[src/rtl/bram_reader_pkg.sv]
// Shared types and constants for the BRAM burst reader.
package bram_reader_pkg;

  typedef enum logic {IDLE, READ} state_t;

  localparam int unsigned FIFO_DEPTH = 2;

endpackage

[src/rtl/bram_rd_fifo.sv]
// Two-entry synchronous FIFO; absorbs BRAM read latency under output backpressure.
module bram_rd_fifo
  import bram_reader_pkg::*;
#(
  parameter int unsigned WIDTH = 33
) (
  input  logic             clk,
  input  logic             reset,
  input  logic             push,
  input  logic [WIDTH-1:0] push_data,
  input  logic             pop,
  output logic [WIDTH-1:0] pop_data,
  output logic             empty,
  output logic [1:0]       count
);

  logic [WIDTH-1:0] mem [FIFO_DEPTH];
  logic             wr_ptr;
  logic             rd_ptr;
  logic             do_push;
  logic             do_pop;

  assign do_push  = push && (count != 2'(FIFO_DEPTH));
  assign do_pop   = pop && (count != 2'd0);
  assign empty    = (count == 2'd0);
  assign pop_data = mem[rd_ptr];

  always_ff @(posedge clk) begin
    if (reset) begin
      wr_ptr <= 1'b0;
      rd_ptr <= 1'b0;
      count  <= '0;
    end else begin
      if (do_push) wr_ptr <= ~wr_ptr;
      if (do_pop)  rd_ptr <= ~rd_ptr;
      case ({do_push, do_pop})
        2'b10:   count <= count + 2'd1;
        2'b01:   count <= count - 2'd1;
        default: count <= count;
      endcase
    end
  end

  always_ff @(posedge clk) begin
    if (do_push) mem[wr_ptr] <= push_data;
  end

endmodule

[src/rtl/bram_burst_reader.sv]
// Burst reader: issues sequential BRAM reads and streams the words out with a last marker.
module bram_burst_reader
  import bram_reader_pkg::*;
#(
  parameter int unsigned ADDR_WIDTH = 8,
  parameter int unsigned DATA_WIDTH = 32
) (
  input  logic                  clk,
  input  logic                  reset,
  input  logic                  mem_ready,
  input  logic                  cmd_valid,
  output logic                  cmd_ready,
  input  logic [ADDR_WIDTH-1:0] cmd_addr,
  input  logic [ADDR_WIDTH:0]   cmd_len,
  output logic [ADDR_WIDTH-1:0] mem_rd_addr,
  input  logic [DATA_WIDTH-1:0] mem_rd_data,
  output logic                  out_valid,
  input  logic                  out_ready,
  output logic [DATA_WIDTH-1:0] out_data,
  output logic                  out_last,
  output logic                  busy
);

  state_t                state;
  state_t                state_next;
  logic [ADDR_WIDTH-1:0] addr;
  logic [ADDR_WIDTH:0]   remaining;
  logic                  pending;
  logic                  pending_last;
  logic                  accept;
  logic                  pop;
  logic                  issue;
  logic [2:0]            occupancy;
  logic                  fifo_empty;
  logic [1:0]            fifo_count;
  logic [DATA_WIDTH:0]   fifo_head;

  assign cmd_ready = (state == IDLE) && mem_ready;
  assign accept    = cmd_valid && cmd_ready;
  assign pop       = out_valid && out_ready;
  assign busy      = (state == READ);

  // Words already read but not yet consumed, counting this cycle's pop as gone.
  assign occupancy = {1'b0, fifo_count} + {2'b00, pending} - {2'b00, pop};
  assign issue     = (state == READ) && (remaining != '0) && (occupancy < 3'(FIFO_DEPTH));

  assign mem_rd_addr           = addr;
  assign out_valid             = !fifo_empty;
  assign {out_last, out_data}  = fifo_head;

  always_ff @(posedge clk) begin
    if (reset) state <= IDLE;
    else       state <= state_next;
  end

  always_comb begin
    state_next = state;
    case (state)
      IDLE: if (accept && (cmd_len != '0)) state_next = READ;
      READ: if (pop && out_last)           state_next = IDLE;
      default: state_next = IDLE;
    endcase
  end

  always_ff @(posedge clk) begin
    if (reset) begin
      addr         <= '0;
      remaining    <= '0;
      pending      <= 1'b0;
      pending_last <= 1'b0;
    end else begin
      if (accept) begin
        addr      <= cmd_addr;
        remaining <= cmd_len;
      end else if (issue) begin
        addr      <= addr + 1'b1;
        remaining <= remaining - 1'b1;
      end
      pending      <= issue;
      pending_last <= issue && (remaining == (ADDR_WIDTH+1)'(1));
    end
  end

  bram_rd_fifo #(
    .WIDTH(DATA_WIDTH + 1)
  ) u_fifo (
    .clk       (clk),
    .reset     (reset),
    .push      (pending),
    .push_data ({pending_last, mem_rd_data}),
    .pop       (pop),
    .pop_data  (fifo_head),
    .empty     (fifo_empty),
    .count     (fifo_count)
  );

endmodule

[config.mk]
export PLATFORM = ihp-sg13g2
export DESIGN_NAME = bram_burst_reader
export DESIGN_NICKNAME = d
export VERILOG_FILES = /design/src/rtl/bram_reader_pkg.sv /design/src/rtl/bram_rd_fifo.sv /design/src/rtl/bram_burst_reader.sv
export SDC_FILE = /design/constraint.sdc
export NUM_CORES = 1
export LEC_CHECK = 0
export BUFFER_PORTS_ARGS = -buffer_cell sg13g2_buf_2
export CAP_MARGIN = 10
export CORE_ASPECT_RATIO = 0.75
export CORE_MARGIN = 18
export CORE_UTILIZATION = 36
export CTS_CLUSTER_SIZE = 7
export DETAILED_ROUTE_END_ITERATION = 8
export MAX_ROUTING_LAYER = Metal4
export SETUP_SLACK_MARGIN = 0.05
export SLEW_MARGIN = 20
export SYNTH_ARGS = -nofsm -noshare
export SYNTH_HDL_FRONTEND = slang
export SYNTH_HIERARCHICAL = 1
export SYNTH_SLANG_ARGS = --single-unit
[constraint.sdc]
create_clock -name clk -period 2.38 [get_ports clk]
set_input_delay 0.357 -clock clk [delete_from_list [all_inputs] [get_ports clk]]
set_output_delay 0.357 -clock clk [all_outputs]
set_load 0.01 [all_outputs]
[ihp-sg13g2_excerpts/config.mk]
# Some lines of ihp-sg13g2/config.mk
# The design's config.mk overrides what is set with ?=.
export DONT_USE_CELLS += \
sg13g2_lgcp_1 \
sg13g2_sighold \
sg13g2_slgcp_1 \
sg13g2_dfrbp_2
export IO_PLACER_V ?= Metal2
export IO_PLACER_H ?= Metal3
export MIN_ROUTING_LAYER    ?= Metal2
export MAX_ROUTING_LAYER    ?= Metal5
[ihp-sg13g2_excerpts/tech.lef]
# Some lines of ihp-sg13g2/lef/sg13g2_tech.lef
LAYER Metal2
  TYPE ROUTING ;
  DIRECTION VERTICAL ;
  PITCH 0.48 ;
  WIDTH 0.20 ;
END Metal2
LAYER Metal3
  TYPE ROUTING ;
  DIRECTION HORIZONTAL ;
  PITCH 0.42 ;
  WIDTH 0.20 ;
END Metal3
LAYER Metal4
  TYPE ROUTING ;
  DIRECTION VERTICAL ;
  PITCH 0.48 ;
  WIDTH 0.20 ;
END Metal4
LAYER Metal5
  TYPE ROUTING ;
  DIRECTION HORIZONTAL ;
  PITCH 0.42 ;
  WIDTH 0.20 ;
END Metal5
# Some lines of ihp-sg13g2/lef/sg13g2_stdcell.lef
SITE CoreSite
  CLASS CORE ;
  SIZE 0.48 BY 3.78 ;
END CoreSite
[ihp-sg13g2_excerpts/setRC.tcl]
# Some lines of ihp-sg13g2/setRC.tcl
# Resistance in kohm and capacitance in pF, per um of wire. Final timing uses extracted values instead.
set_layer_rc -layer Metal2 -resistance 2.53519E-03 -capacitance 1.69121E-04
set_layer_rc -layer Metal3 -resistance 1.54329E-03 -capacitance 1.82832E-04
set_layer_rc -layer Metal4 -resistance 6.31424E-04 -capacitance 1.66454E-04
set_layer_rc -layer Metal5 -resistance 6.84051E-04 -capacitance 8.57431E-05
set_wire_rc -signal -resistance 2.07259E-03 -capacitance 1.73072E-04
set_wire_rc -clock -resistance 2.48603E-03 -capacitance 1.44812E-04
[ihp-sg13g2_excerpts/cells.lib]
/* Parts of the Liberty data used for synthesis and timing (excerpt, values as in the source).
   Cells: for some kinds of gate, the type with the most total area after synthesis of run 1. It
   also covers part of the worst setup path after layout of run 1. Delay tables are given for some
   arcs of that path, cut to the rows and columns near its slews and loads. Where several tables fit
   an arc's edges, the slowest sets its delay; tables that set no delay on this path are left out.
   Everything else is left out. */
/* ihp-sg13g2/lib/sg13g2_stdcell_typ_1p20V_25C.lib */
library (sg13g2_stdcell_typ_1p20V_25C) {
  delay_model : table_lookup;
  capacitive_load_unit (1,pf);
  leakage_power_unit : "1pW";
  time_unit : "1ns";
  voltage_unit : "1V";
  nom_temperature : 25;
  nom_voltage : 1.2;
  operating_conditions (sg13g2_stdcell_typ_1p20V_25C) {
    process : 1;
    temperature : 25;
    voltage : 1.2;
  }
  lu_table_template (TIMING_DELAY_7x7ds1) {
    variable_1 : input_net_transition;
    variable_2 : total_output_net_capacitance;
  }
  cell (sg13g2_a21oi_1) {
    area : 9.072;
    cell_leakage_power : 114.477;
    pin (Y) {
      direction : "output";
      function : "!((A1*A2)+B1)";
      max_capacitance : 0.3;
    }
    pin (A1) {
      direction : "input";
      capacitance : 0.00301392;
      rise_capacitance : 0.00298592;
      fall_capacitance : 0.00304192;
    }
    pin (A2) {
      direction : "input";
      capacitance : 0.00304949;
      rise_capacitance : 0.00309582;
      fall_capacitance : 0.00300316;
    }
    pin (B1) {
      direction : "input";
      capacitance : 0.00287829;
      rise_capacitance : 0.0029488;
      fall_capacitance : 0.00280779;
    }
  }
  cell (sg13g2_buf_1) {
    area : 7.2576;
    pin (X) {
      direction : "output";
      function : "A";
      max_capacitance : 0.3;
      timing () {
        related_pin : "A";
        timing_sense : positive_unate;
        timing_type : combinational;
        cell_rise (TIMING_DELAY_7x7ds1) {
          index_1 ("0.0186, 0.0966, 0.174, 0.3294");
          index_2 ("0.039, 0.0648");
          values ( \
            "0.158891, 0.230819", \
            "0.192875, 0.26469", \
            "0.214343, 0.286279", \
            "0.246186, 0.317797" \
          );
        }
      }
    }
    pin (A) {
      direction : "input";
      capacitance : 0.00226339;
      rise_capacitance : 0.00229273;
      fall_capacitance : 0.00223405;
    }
  }
  cell (sg13g2_buf_2) {
    area : 9.072;
    pin (X) {
      direction : "output";
      function : "A";
      max_capacitance : 0.6;
      timing () {
        related_pin : "A";
        timing_sense : positive_unate;
        timing_type : combinational;
        cell_fall (TIMING_DELAY_7x7ds1) {
          index_1 ("0.0186, 0.0966");
          index_2 ("0.001, 0.0468");
          values ( \
            "0.0610477, 0.122568", \
            "0.0973287, 0.160149" \
          );
        }
      }
    }
    pin (A) {
      direction : "input";
      capacitance : 0.00261926;
      rise_capacitance : 0.002663;
      fall_capacitance : 0.00257552;
    }
  }
  cell (sg13g2_dfrbpq_1) {
    area : 48.9888;
    cell_leakage_power : 510.516;
    pin (Q) {
      direction : "output";
      function : "IQ";
      max_capacitance : 0.3;
      timing () {
        related_pin : "CLK";
        timing_sense : non_unate;
        timing_type : rising_edge;
        cell_rise (TIMING_DELAY_7x7ds1) {
          index_1 ("0.0186, 0.0966, 0.174");
          index_2 ("0.0234, 0.039");
          values ( \
            "0.221556, 0.264872", \
            "0.259702, 0.303134", \
            "0.28525, 0.328671" \
          );
        }
      }
    }
    pin (CLK) {
      direction : "input";
      capacitance : 0.00276968;
      rise_capacitance : 0.00296935;
      fall_capacitance : 0.00253673;
    }
    pin (D) {
      direction : "input";
      capacitance : 0.00141962;
      rise_capacitance : 0.00140953;
      fall_capacitance : 0.00142972;
    }
    pin (RESET_B) {
      direction : "input";
      capacitance : 0.00508666;
      rise_capacitance : 0.00509659;
      fall_capacitance : 0.00507838;
    }
    ff (IQ,IQN) {
      clear : "RESET_B'";
      clocked_on : "CLK";
      next_state : "D";
    }
  }
  cell (sg13g2_mux2_1) {
    area : 18.144;
    cell_leakage_power : 246.339;
    pin (X) {
      direction : "output";
      function : "(!S*A0)+(S*A1)";
      max_capacitance : 0.3;
      timing () {
        related_pin : "S";
        timing_sense : negative_unate;
        timing_type : combinational;
        when : "(A0 * !A1)";
        cell_fall (TIMING_DELAY_7x7ds1) {
          index_1 ("0.174, 0.3294");
          index_2 ("0.001, 0.0234");
          values ( \
            "0.193266, 0.259153", \
            "0.223782, 0.289763" \
          );
        }
      }
    }
    pin (A0) {
      direction : "input";
      capacitance : 0.00278055;
      rise_capacitance : 0.00282301;
      fall_capacitance : 0.00273808;
    }
    pin (A1) {
      direction : "input";
      capacitance : 0.00288461;
      rise_capacitance : 0.0029269;
      fall_capacitance : 0.00284232;
    }
    pin (S) {
      direction : "input";
      capacitance : 0.00505031;
      rise_capacitance : 0.00509659;
      fall_capacitance : 0.00500403;
    }
  }
  cell (sg13g2_o21ai_1) {
    area : 9.072;
    cell_leakage_power : 126.64;
    pin (Y) {
      direction : "output";
      function : "!((A1+A2)*B1)";
      max_capacitance : 0.3;
    }
    pin (A1) {
      direction : "input";
      capacitance : 0.00337155;
      rise_capacitance : 0.00346418;
      fall_capacitance : 0.00327892;
    }
    pin (A2) {
      direction : "input";
      capacitance : 0.0033406;
      rise_capacitance : 0.00352754;
      fall_capacitance : 0.00315366;
    }
    pin (B1) {
      direction : "input";
      capacitance : 0.00320963;
      rise_capacitance : 0.00329962;
      fall_capacitance : 0.00311964;
    }
  }
}
# Word level (Yosys, flattened, before mapping)
# Memories as Yosys holds them, arrays and structs flattened. A register that Yosys moved wholly into a read port is not among the register bits.
# Cells that the tools add are included.
[op_classes]
addsub = 6
magnitude_cmp = 1
n_eq_ne = 4
mux = 12
bitwise_logic = 3
n_reduce_logical = 17
[op_table]
columns = ["op", "n"]
rows = [
  ["9-bit two-way mux", 2],
  ["9-bit nonzero test", 2],
  ["8-bit two-way mux", 2],
  ["1-bit logical AND", 10],
  ["9-bit by 1-bit == test with 1-bit output (second input constant)", 1],
  ["9-bit by 1-bit subtractor with 9-bit output (second input constant)", 1],
  ["8-bit by 1-bit adder with 8-bit output (second input constant)", 1],
  ["1-bit two-way mux", 6],
  ["2-bit nonzero test", 3],
  ["2-bit case mux with 2 select lines", 1],
  ["2-bit by 1-bit adder with 3-bit output", 1],
  ["3-bit by 2-bit < comparator with 1-bit output (second input constant)", 1],
  ["1-bit inverter", 3],
  ["3-bit by 1-bit subtractor with 3-bit output", 1],
  ["2-bit by 1-bit adder with 2-bit output (second input constant)", 1],
  ["2-bit by 1-bit == test with 1-bit output (second input constant)", 1],
  ["2-bit == test (second input constant)", 1],
  ["2-bit zero test", 1],
  ["2-bit != test (second input constant)", 1],
  ["1-bit case mux with 2 select lines", 1],
  ["2-bit by 1-bit subtractor with 2-bit output (second input constant)", 1],
  ["1-bit zero test", 1],
]
[word_totals]
ff_bits = 24
ramBits = 66
in_bits = 54
output_inout_bits = 44
n_memories = 1
[memory_table]
columns = ["name", "words", "word_bits", "read_ports", "rd_ports_with_merged_regs", "write_ports", "line", "source"]
rows = [
  ["u_fifo.mem", 2, 33, 1, 1, 1, "bram_rd_fifo.sv:17", "logic [WIDTH-1:0] mem [FIFO_DEPTH];"],
]

# Logic depth before layout (Yosys ltp)
# Gate-level depths: netlist of run 1.
[logic_depth]
ltp_word = 8
mapped_depth = 7
mapped_depth_nobuf = 6

# Hierarchy
# Netlist of run 1, hierarchy kept.
[modules_own_cells]
columns = ["module", "n_inst", "cells_per_inst", "area_each_um2", "seq_area_each_um2"]
rows = [
  ["bram_rd_fifo", 1, 206, 5684.5, 3478.2],
  ["bram_burst_reader", 1, 148, 2284.1, 979.8],
]

# Worst setup path before layout of run 1
# No wires, ideal clock.
[synth_timing]
path_kind = "register -> register"
start = "reg u_fifo.count[0]"
end = "reg remaining[5]"
setup_time_ns = 0.127
t_arrival_ns = 1.107
setup_slack_ns = 1.146
path_stages_with_launch = 7
path_buffers = 0
synth_period_minus_slack_ns = 1.234
path_cell_list = "dfrbpq_1 nor2_1 nand2b_2 mux2_2 nor4_2 a221oi_1 nor3_2"
[synth_between]
elab_chain_len = 7
elab_cells_between_ends = 8
[synth_rtl]
columns = ["item", "line", "source"]
rows = [
  ["from (decl)", "bram_rd_fifo.sv:14", "output logic [1:0] count"],
  ["from (signal assigned)", "bram_rd_fifo.sv:37", "2'b10: count <= count + 2'd1;"],
  ["from (signal assigned)", "bram_rd_fifo.sv:38", "2'b01: count <= count - 2'd1;"],
  ["from (signal assigned)", "bram_rd_fifo.sv:39", "default: count <= count;"],
  ["2-bit zero test", "bram_rd_fifo.sv:25", "assign empty = (count == 2'd0);"],
  ["via fifo_empty", "bram_burst_reader.sv:34", "logic fifo_empty;"],
  ["1-bit zero test", "bram_burst_reader.sv:48", "assign out_valid = !fifo_empty;"],
  ["1-bit logical AND", "bram_burst_reader.sv:40", "assign pop = out_valid && out_ready;"],
  ["3-bit by 1-bit subtractor with 3-bit output", "bram_burst_reader.sv:44", "assign occupancy = {1'b0, fifo_count} + {2'b00, pending} - {2'b00, pop};"],
  ["3-bit by 2-bit < comparator with 1-bit output", "bram_burst_reader.sv:45", "assign issue = (state == READ) && (remaining != '0) && (occupancy < 3'(FIFO_DEPTH));"],
  ["1-bit logical AND", "bram_burst_reader.sv:45", ""],
  ["2-bit nonzero test (no source line)", "-", ""],
  ["to (signal assigned)", "bram_burst_reader.sv:74", "remaining <= cmd_len;"],
  ["to (signal assigned)", "bram_burst_reader.sv:77", "remaining <= remaining - 1'b1;"],
  ["to (decl)", "bram_burst_reader.sv:27", "logic [ADDR_WIDTH:0] remaining;"],
]
# The timed path passes the listed nets, and every way through them passes these cells.
# A chain may end at the register's enable or synchronous reset.

# Cells and area after synthesis of run 1, for the excerpt's cell types
[synth_cells_by_type]
columns = ["cell_type", "n", "total_area_um2"]
rows = [
  ["dfrbpq_1", 91, 4458.0],
  ["mux2_1", 98, 1778.1],
  ["o21ai_1", 15, 136.1],
  ["a21oi_1", 13, 117.9],
  ["buf_1", 7, 50.8],
  ["buf_2", 3, 27.2],
  ["types not in the excerpt (28)", 127, 1400.5],
  ["total", 354, 7968.7],
]

# Worst setup path after layout of run 1, arc by arc
# Loads are pin plus wire capacitance. Wire resistance can move a delay away from a plain table lookup.
[layout_launch]
path_kind = "register -> output"
launch_clk_at_ns = 0.2912
[layout_path_arcs]
columns = ["cell_type", "pins", "edge_in_out", "wire_delay_in_ns", "input_transition_ns", "fanout", "output_load_pF", "cell_delay_ns"]
rows = [
  ["dfrbpq_1", "CLK -> Q", "rise -> rise", 0.0000, 0.0279, 6, 0.0330, 0.2527],
  ["buf_1", "A -> X", "rise -> rise", 0.0003, 0.1393, 8, 0.0458, 0.2234],
  ["buf_1", "A -> X", "rise -> rise", 0.0008, 0.1917, 8, 0.0553, 0.2629],
  ["mux2_1", "S -> X", "rise -> fall", 0.0012, 0.2300, 1, 0.0060, 0.2188],
  ["buf_2", "A -> X", "fall -> fall", 0.0001, 0.0423, 1, 0.0146, 0.0904],
]
[layout_capture]
t_arrival_ns = 1.3420
required_ns = 2.0230
setup_slack_ns = 0.6810

==> reports/metrics.yaml, run 1 <==
floorplan:
  die_w_um: 208
  initial_utilization_pct: 37.3
  rows: 33
  taps: 0
  pin_count: 98
  coreArea_mm2: 0.0214
  dieArea_mm2: 0.0343
  die_h_um: 165
route:
  avgRoutedWirePerCell_um: 25.4
  antenna_left: 0
  viasPerCell: 5.40
  metal2_length_um: 7770
  wl_metal4_um: 142
  dr_wl_metal3_um: 6580
  drt_pass1_iterations: 4
  drc: 0
  routed_wl_um: 14500
  via_count: 3077
  first_iter_violations: 123
timing:
  slew-limit-headroom_pct: 82.3
  postLayoutSetupSlackWorst_ps: 681
  grt_setup_unrepaired: "false"
  skew_ps: 5.88
  drv_fanout: 1
  finalHoldViolCount: 0
  finalCritPeriodShare_pct: 71.4
  fin_tns_setup_ps: 0
  fmax_mhz: 589
  finalCriticalPeriod_ps: 1700
  whs_ps: 262
  slew_viol_final: 0
  tightest_slew_ps: 445
  setup_viol: 0
clocking:
  htreeDepth: 4
  clk_path_buf_depth: 2
  cts-buffers-inserted: 17
  worstSkewPairLatency_ps: 290
  clkSlewWorstSetupHoldPaths_ps: 30
  cts_setup_buffers: 0
  cts_root_buffer: "buf_8"
  cts_num_sinks: 91
  cts_resized: 0
  cts_tree: "done"
  ctsHoldBuffers: 0
run:
  maxCapViolCount: 0
global_route:
  grt.metal4_usage_pct: 0
  grt-ovfl-total: 0
  gr-usage-metal2_pct: 14.4
  grt_pass1_vias: 3459
  top_usage_layer: "Metal2"
  antenna_found_initial: 0
  grtUsagemetal3_pct: 9.67
  track_usage_pct: 8.16
  grt_max_degree: 17
  grt_pass1_wl_um: 22800
place:
  post-place-cells: 548
  port_buffers: 97
  pre_cts_ws_ps: 827
  gp_congestion: 0.612
  dpl.hpwl_um: 11700
setup_path:
  path_cells: "buf_1 > buf_1 > mux2_1 > buf_2"
  crit_required_ps: 2020
  startpoint_type: "register"
  crit_family: "buffers and inverters"
  worstSetupPathType: "reg2out"
  cpMostUsedCell: "buf_1"
  r2r_cells: 5
  endpoint_kind: "output port"
  arrival_ps: 1340
  cp.buffers_inverters: 3
  slowest_stage: "buf_1"
  worst-path-stages: 4
  worst_path_largest_cell_delay_ps: 260
  path_max_fanout: 8
pwr:
  combPwrFrac_pct: 15.6
  powerDensity_mw_per_mm2: 478
  max-vdd-ir-drop_v: 0.00491
  p_switching_uw: 888
  swShare_pct: 18.1
  pwr-share-clk_pct: 29.9
  intPower_mw: 4.01
  seq_power_share_pct: 54.5
  p_leak_nw: 762
finish:
  drive_above_1_share_pct: 23.0
  fin_util_pct: 48.0
  final_cells: 570
  diodes: 0
  area_delta_synth_final_pct: 28.6
  num-fill-cells: 1219
  nets: 621
logic_synthesis:
  synthTopCellsByArea: "dfrbpq_1, mux2_1, o21ai_1, mux2_2, a21oi_1"
  ys_top_cells_by_count: "mux2_1, dfrbpq_1, o21ai_1"
  synth.distinct_cells: 34
  synth_seq_cells: 91
  yosysTopAreaCell: "dfrbpq_1"
  synthFlopType: "dfrbpq_1"
  syn_area_mm2: 0.00797
  ys_warn_count: 4
  synth_seq_area_share_pct: 55.9
  synthDominantCellAreaShare_pct: 55.9
  syn_inst: 354
  synth.most_common_cell: "mux2_1"
  avgSynthCellArea_um2: 22.5
status:
  violations: "fanout limit"
  status: "finished with violations"
worst_hold_path:
  min_path_cells: 2
  hp-class: "in2reg"
cell usage in the layout (no fill, tap or decap), types with 4 or more instances in the layout:
cell type / instances
buf_2: 99
mux2_1: 98
dfrbpq_1: 91
tiehi: 91
buf_1: 23
buf_16: 16
inv_1: 15
o21ai_1: 15
nor2_1: 13
nand2_1: 13
a21oi_1: 13
nor3_1: 10
mux2_2: 6
and2_1: 6
a221oi_1: 6
and3_1: 5
a22oi_1: 5
nand2b_1: 5
nor4_1: 5
nand3_1: 5
nor2b_1: 4
a21o_1: 4
final cells by class:
| class | instances | area (um^2) | area share (%) |
|---|---|---|---|
| tie cells | 91 | 660 | 6.44 |
| multi-input cells | 234 | 3240 | 31.6 |
| inverters | 10 | 54.4 | 0.531 |
| repair buffers | 122 | 1070 | 10.4 |
| clock inverters | 5 | 27.2 | 0.266 |
| clock buffers | 17 | 749 | 7.31 |
| flip-flops and latches | 91 | 4460 | 43.5 |
flip-flops by register name, summed over array words and instances (netlist names), named ones only:
signal and count:
u_fifo/mem 66, remaining 9, mem_rd_addr 8, u_fifo/count 2, busy 1, pending 1
pending_last 1, u_fifo/rd_ptr 1, u_fifo/wr_ptr 1
through the flow:
| stage | instance area (um^2) | total power [mW] |
|---|---|---|
| after global placement | 9470 | 3.44 |
| after detailed placement | 9470 | 3.47 |
| after global routing | 10200 | 5.11 |
| after floorplan | 8610 | 3.13 |
| after CTS | 10200 | 4.96 |
| final | 10200 | 4.90 |
layer usage:
metal / vias to the layer above / part of all wire (%)
Metal1: 1680 / -
Metal2: 1360 / 54
Metal3: 37 / 45
Metal4: 0 / 0.98
Metal5: - / 0
power by group through the flow:
stage          clock, mW  sequential [mW]  combinational [mW]
6_report            1.47             2.67               0.763
4_1_cts             1.50             2.68               0.783
3_5_place_dp           0             2.69               0.774
2_1_floorplan          0             2.65               0.481
5_1_grt             1.56             2.70               0.847
3_3_place_gp           0             2.68               0.761
logic make-up after synthesis:
group           share of synthesized area, %
buf+inv                                 3.28
xor+xnor                               0.911
mux                                     23.8
compound gates                          5.60
flops                                   55.9
other cells                            0.182
simple gates                            10.3
worst paths after layout:
path | start | endpoint | slack [ps]
setup / recovery | register | out_data[10] | 680
hold / removal | mem_rd_data[14] | u_fifo/mem[0][14] | 260
setup reg to reg | pending | u_fifo/mem[1][6] | 840
hold reg to reg | remaining[1] | pending_last | 290
Note: power is estimated with default switching activity, not from simulation.
==> run 2: changes to the inputs <==
==> constraint.sdc (replaced) <==
create_clock -name clk -period 1.77 [get_ports clk]
set_input_delay 0.2655 -clock clk [delete_from_list [all_inputs] [get_ports clk]]
set_output_delay 0.2655 -clock clk [all_outputs]
set_load 0.01 [all_outputs]
==> run 2 against run 1 <==
Net effect: the run still ends with fanout limit unresolved; via count rose by 1.6%; critical endpoint is now out_data[11]; critical path type unchanged; critical path depth did not move; largest cell class unchanged; sequential power rose by 34%.
==> reports/metrics.yaml, run 2 (same netlist as run 1, synthesis figures left out) <==
timing:
  slew_viol_final: 0  # unchanged
  tightest_slew_ps: 253  # -192 ps
  setup_viol: 0  # unchanged
  slew-limit-headroom_pct: 89.9  # +7.6 points
  finalCriticalPeriod_ps: 1540
  drv_fanout: 1  # unchanged
  whs_ps: 156  # -106 ps
  finalHoldViolCount: 0  # unchanged
  skew_ps: 12.1  # +6.18 ps
  fmax_mhz: 648
  fin_tns_setup_ps: 0  # unchanged
  grt_setup_unrepaired: "false"
  finalCritPeriodShare_pct: 87.2
status:
  status: "finished with violations"
  violations: "fanout limit"
floorplan:
  dieArea_mm2: 0.0343  # unchanged
  coreArea_mm2: 0.0214  # unchanged
  die_w_um: 208  # unchanged
  initial_utilization_pct: 37.3  # unchanged
  rows: 33  # unchanged
  taps: 0  # unchanged
  die_h_um: 165  # unchanged
  pin_count: 98  # unchanged
global_route:
  top_usage_layer: "Metal2"
  gr-usage-metal2_pct: 14.0  # -0.34 points
  antenna_found_initial: 0  # unchanged
  grt.metal4_usage_pct: 0.0396  # +0.040 points
  grt-ovfl-total: 0  # unchanged
  grtUsagemetal3_pct: 10.0  # +0.37 points
  grt_pass1_vias: 3474  # +0.43%
  track_usage_pct: 8.21  # +0.052 points
  grt_max_degree: 17  # unchanged
  grt_pass1_wl_um: 22900  # +0.38%
finish:
  area_delta_synth_final_pct: 28.8
  final_cell_mix: "buf_2, mux2_1, dfrbpq_1, tiehi, buf_1"
  final_common_cell: "buf_2"
  nets: 623  # +0.32%
  ff_latch_area_mm2: 0.00446  # unchanged
  final_cells: 572  # +0.35%
  diodes: 0  # unchanged
  num-fill-cells: 1215  # -0.33%
  drive_above_1_share_pct: 23.3  # +0.27 points
  largest_reg_flops: 66  # unchanged
  regMostFlops: "u_fifo/mem"
  multi_input_area_mm2: 0.00324  # unchanged
pwr:
  powerDensity_mw_per_mm2: 643  # +35%
  max-vdd-ir-drop_v: 0.00593  # +21%
  p_leak_nw: 760  # -0.21%
worst_hold_path:
  hp-class: "in2reg"
route:
  via_count: 3126  # +1.6%
  first_iter_violations: 148  # +20%
  antenna_left: 0  # unchanged
  drc: 0  # unchanged
  viasPerCell: 5.47  # +1.2%
  drt_pass1_iterations: 4  # unchanged
  avgRoutedWirePerCell_um: 25.7  # +1.1%
  routed_wl_um: 14700  # +1.5%
setup_path:
  cpMostUsedCell: "buf_2"
  r2r_cells: 7  # +2
  cp.buffers_inverters: 3  # unchanged
  ff2ff_setup_slack_ps: 290  # -550 ps
  worstSetupPathType: "reg2out"
  arrival_ps: 1280  # -60 ps
  worst_path_largest_cell_delay_ps: 250  # about the same
  slowest_stage: "dfrbpq_1"
  reg2reg_from: "u_fifo/count[0]"
  endpoint_kind: "output port"
  path_max_fanout: 8  # unchanged
  crit_family: "buffers and inverters"
  r2r_end: "mem_rd_addr[5]"
  crit_end: "out_data[11]"
  startpoint_type: "register"
  worst-path-stages: 4  # unchanged
  path_cells: "buf_2 > buf_1 > mux2_1 > buf_2"
  crit_required_ps: 1500  # -520 ps
clocking:
  cts_num_sinks: 91  # unchanged
  clkSlewWorstSetupHoldPaths_ps: 30  # about the same
  cts_resized: 0  # unchanged
  cts-buffers-inserted: 17  # unchanged
  cts_root_buffer: "buf_8"
  cts_setup_buffers: 0  # unchanged
  worstSkewPairLatency_ps: 300  # about the same
  htreeDepth: 4  # unchanged
  clk_path_buf_depth: 2  # unchanged
  cts_tree: "done"
  ctsHoldBuffers: 0  # unchanged
place:
  gp_congestion: 0.616  # +0.57%
  dpl.hpwl_um: 11600  # -0.29%
  port_buffers: 97  # unchanged
  post-place-cells: 550  # +0.36%
run:
  maxCapViolCount: 0  # unchanged
[run 2: cell count changes in the layout (fill, tap and decap cells not counted)]
cell / change
buf_2: +2
[run 2: power by group]
part           switching (mW)  internal [mW]  total (mW)
logic                   0.413          0.613        1.03
registers               0.168           3.42        3.59
clock network           0.627           1.36        1.99
total                    1.21           5.39        6.60
[run 2: worst min-delay path by stage]
stage | start | end | slack [ps] | cells after the start
floorplan | remaining[1] | pending_last | 250 | 1
global placement | remaining[1] | pending_last | 270 | 1
detailed placement | remaining[1] | pending_last | 270 | 1
CTS | reset | mem_rd_addr[2] | 140 | 2
global route | mem_rd_data[0] | u_fifo/mem[0][0] | 120 | 2
finish | reset | mem_rd_addr[6] | 160 | 2
[run 2: worst reg2reg max path, delay by kind of cell (launching register included)]
family	cells	stage delay [ps]
compound gates	2	270
buf+inv	2	350
flops	1	220
simple gates	3	520
[run 2: through the flow]
step	instance area [um^2]	total power, mW	setup slack (ps)	util, %
2_1_floorplan	8610	4.21	536	-
3_5_place_dp	9490	4.65	309	44.4
6_report	10300	6.60	227	48.0
5_1_grt	10300	6.88	98.6	48.0
4_1_cts	10300	6.68	162	48.0
3_3_place_gp	9490	4.62	411	44.4
[run 2: metal layers]
metal / share of wire (%) / wire [um]
Metal3: 47 / 6860
Metal4: 0.77 / 113
Metal5: 0 / 0
Metal2: 53 / 7740
[run 2: final cells by class]
type / count / area share, %
inverters: 10 / 0.530
clock inverters: 5 / 0.265
flip-flops and latches: 91 / 43.4
tie cells: 91 / 6.43
multi-input cells: 234 / 31.5
repair buffers: 124 / 10.5
clock buffers: 17 / 7.30
==> run 3: changes to the inputs <==
--- a/config.mk
+++ b/config.mk
@@ -17,5 +17,4 @@
 export SLEW_MARGIN = 20
 export SYNTH_ARGS = -nofsm -noshare
 export SYNTH_HDL_FRONTEND = slang
-export SYNTH_HIERARCHICAL = 1
 export SYNTH_SLANG_ARGS = --single-unit
==> constraint.sdc (replaced) <==
create_clock -name clk -period 1.68 [get_ports clk]
set_input_delay 0.252 -clock clk [delete_from_list [all_inputs] [get_ports clk]]
set_output_delay 0.252 -clock clk [all_outputs]
set_load 0.01 [all_outputs]
==> run 3 against run 2 <==
Net effect: the flow still finishes with violations (fanout limit); wire length shrank 5.1%; worst setup slack lost 37 ps; design area shrank 1.2%; largest power group unchanged; die area shrank 1.7%; combinational power grew 41%; critical path type unchanged; count of clock-buffer cells in the layout is the same.
==> reports/metrics.yaml, run 3 <==
finish:
  regMostFlops: "u_fifo.mem"
  area_delta_synth_final_pct: 29.9
  num-fill-cells: 1194  # -1.7%
  drive_above_1_share_pct: 21.4  # -1.8 points
  design_area_mm2: 0.0101  # -1.2%
  largest_reg_flops: 66  # unchanged
  final_cell_mix: "mux2_1, buf_2, dfrbpq_1, tiehi, buf_1"
  nets: 611  # -1.9%
  diodes: 0  # unchanged
  final_cells: 560  # -2.1%
timing:
  finalHoldViolCount: 0  # unchanged
  slew_viol_final: 0  # unchanged
  tightest_slew_ps: 487  # +233 ps
  skew_ps: 6.83  # -5.24 ps
  fmax_mhz: 671
  grt_setup_unrepaired: "false"
  finalCritPeriodShare_pct: 88.7
  setup_viol: 0  # unchanged
  finalCriticalPeriod_ps: 1490
  fin_tns_setup_ps: 0  # unchanged
  slew-limit-headroom_pct: 80.6  # -9.3 points
  drv_fanout: 1  # unchanged
setup_path:
  ff2ff_setup_slack_ps: 300  # about the same
  worst-path-stages: 4  # unchanged
  slowest_stage: "dfrbpq_1"
  startpoint_type: "register"
  endpoint_kind: "output port"
  cpMostUsedCell: "buf_2"
  cp.buffers_inverters: 3  # unchanged
  path_max_fanout: 8  # unchanged
  worst_path_largest_cell_delay_ps: 280  # +30 ps
  r2r_cells: 5  # -2
  crit_family: "buffers and inverters"
  reg2reg_from: "u_fifo.count[0]"
  path_cells: "buf_2 > buf_2 > mux2_1 > buf_2"
  worstSetupPathType: "reg2out"
  r2r_end: "u_fifo.mem[1][29]"
  crit_required_ps: 1430  # -70 ps
  arrival_ps: 1240  # -40 ps
pwr:
  intPower_mw: 6.35  # +18%
  max-vdd-ir-drop_v: 0.00889  # +50%
  seq_power_share_pct: 55.0  # +0.6 points
  power_mw: 7.83  # +19%
  pwr-share-clk_pct: 26.5  # -3.6 points
  combPwrFrac_pct: 18.5  # +3.0 points
  swShare_pct: 18.8  # +0.54 points
  p_switching_mw: 1.47  # +22%
  powerDensity_mw_per_mm2: 772  # +20%
  p_leak_nw: 755  # -0.74%
route:
  avgRoutedWirePerCell_um: 24.9  # -3.0%
  routed_wl_um: 14000  # -5.1%
  dr_wl_metal3_um: 6390  # -6.7%
  wl_metal4_um: 116  # +2.7%
  drc: 0  # unchanged
  via_count: 3000  # -4.0%
  metal2_length_um: 7450  # -3.7%
  viasPerCell: 5.36  # -2.0%
  antenna_left: 0  # unchanged
  first_iter_violations: 93  # -37%
  drt_pass1_iterations: 4  # unchanged
place:
  gp_congestion: 0.619  # +0.49%
  placed_area_mm2: 0.00937  # -1.3%
  dpl.hpwl_um: 11300  # -3.1%
  post-place-cells: 538  # -2.2%
  port_buffers: 97  # unchanged
logic_synthesis:
  synth_comb_area_leader: "multiplexers"
  synth.distinct_cells: 32  # -5.9%
  synth_seq_cells: 91  # unchanged
  ys_top_cells_by_count: "mux2_1, dfrbpq_1, a21oi_1, o21ai_1, a221oi_1"
  synth_xor_area_share_pct: 2.42  # +1.5 points
  yosys.area_share.simple_pct: 7.37  # -2.9 points
  syn_area_mm2: 0.00781  # -2.0%
  ys_warn_count: 1  # -3
  synth_mux_area_share_pct: 23.0  # -0.80 points
  syn_inst: 342  # -3.4%
  synthDominantCellAreaShare_pct: 57.1  # +1.2 points
  avgSynthCellArea_um2: 22.8  # +1.4%
  synth_seq_area_share_pct: 57.1  # +1.2 points
  synthFlopType: "dfrbpq_1"
  synthTopCellsByArea: "dfrbpq_1, mux2_1, a221oi_1, xnor2_1, a21oi_1"
  synth.most_common_cell: "mux2_1"
  yosysTopAreaCell: "dfrbpq_1"
  synth-compound-area-share_pct: 6.88  # +1.3 points
clocking:
  cts_setup_buffers: 0  # unchanged
  worstSkewPairLatency_ps: 290  # about the same
  htreeDepth: 4  # unchanged
  clkSlewWorstSetupHoldPaths_ps: 30  # about the same
  clk_path_buf_depth: 2  # unchanged
  cts_resized: 0  # unchanged
  cts_root_buffer: "buf_8"
  cts_tree: "done"
  ctsHoldBuffers: 0  # unchanged
  cts_num_sinks: 91  # unchanged
  cts-buffers-inserted: 17  # unchanged
floorplan:
  taps: 0  # unchanged
  pin_count: 98  # unchanged
  die_w_um: 206  # -0.85%
  dieArea_mm2: 0.0337  # -1.7%
  rows: 33  # unchanged
  coreArea_mm2: 0.0211  # -1.1%
  die_h_um: 164  # -0.81%
  initial_utilization_pct: 36.9  # -0.35 points
status:
  status: "finished with violations"
  violations: "fanout limit"
run:
  maxCapViolCount: 0  # unchanged
worst_hold_path:
  min_path_cells: 2  # unchanged
  hp-class: "in2reg"
  min_from: "reset"
  min_to: "remaining[8]"
global_route:
  grt_pass1_vias: 3368  # -3.1%
  grt_max_degree: 17  # unchanged
  antenna_found_initial: 0  # unchanged
  grt-ovfl-total: 0  # unchanged
  track_usage_pct: 7.98  # -0.23 points
  grt_pass1_wl_um: 21900  # -4.2%
[run 3: cell types whose count changed after synthesis, moves of 4 or more]
| cell | previous run | this run |
|---|---|---|
| nand2_1 | 13 | 9 |
| a221oi_1 | 6 | 12 |
| a21oi_1 | 13 | 17 |
| and3_1 | 5 | 1 |
| inv_1 | 10 | 6 |
| buf_1 | 7 | 11 |
| xnor2_1 | 3 | 11 |
| nand3_1 | 5 | 9 |
| mux2_2 | 6 | 0 |
[run 3: power by group through the flow]
stage	registers [mW]	logic, mW	clock network [mW]
3_3_place_gp	4.31	1.44	0
5_1_grt	4.38	1.61	2.20
3_5_place_dp	4.34	1.47	0
4_1_cts	4.32	1.48	2.12
6_report	4.31	1.45	2.07
2_1_floorplan	4.24	0.978	0
[run 3: through the flow]
| step | utilization (%) | setup slack, ps | hold WS [ps] |
|---|---|---|---|
| after global routing | 48.0 | 52.4 | 79.0 |
| after floorplan | - | 592 | 277 |
| after global placement | 44.3 | 289 | 303 |
| final | 48.0 | 190 | 95.0 |
| after detailed placement | 44.3 | 234 | 309 |
| after CTS | 48.0 | 131 | 80.4 |
[run 3: kinds of logic (layout without fill, tap and decap cells)]
family	Yosys count	count (layout)
other	1	91
AND/OR/NAND/NOR	61	61
multiplexers	99	99
flip-flops	91	91
XOR/XNOR	13	13
buffers and inverters	27	155
AO/OA/AOI/OAI	50	50
[run 3: worst max-delay path by stage]
stage	to	slack, ps
floorplan	remaining[1]	590
global placement	remaining[4]	290
detailed placement	remaining[4]	230
CTS	out_data[22]	130
global route	out_data[23]	50
finish	out_data[23]	190
[run 3: area by class of cell]
type | count | area, um^2 | share of cell area [%]
clock buffers | 17 | 749 | 7.39
tie cells | 91 | 660 | 6.51
repair buffers | 127 | 1120 | 11.0
clock inverters | 5 | 27.2 | 0.268
inverters | 6 | 32.7 | 0.322
flip-flops and latches | 91 | 4460 | 44.0
multi-input cells | 223 | 3100 | 30.5
[run 3: layer usage]
metal   GRT usage [%]  part of all wire (%)  up-vias
Metal4          0.107                  0.83        0
Metal2           14.0                    53     1324
Metal1              -                     -     1655
Metal5              -                     0        -
Metal3           9.40                    46       21
[run 3: worst reg2reg max path, delay by kind of cell, from the launching register on]
kind | cells | stage delay, ps
buffers and inverters | 2 | 370
flip-flops | 1 | 210
multiplexers | 1 | 190
AND/OR/NAND/NOR | 2 | 490
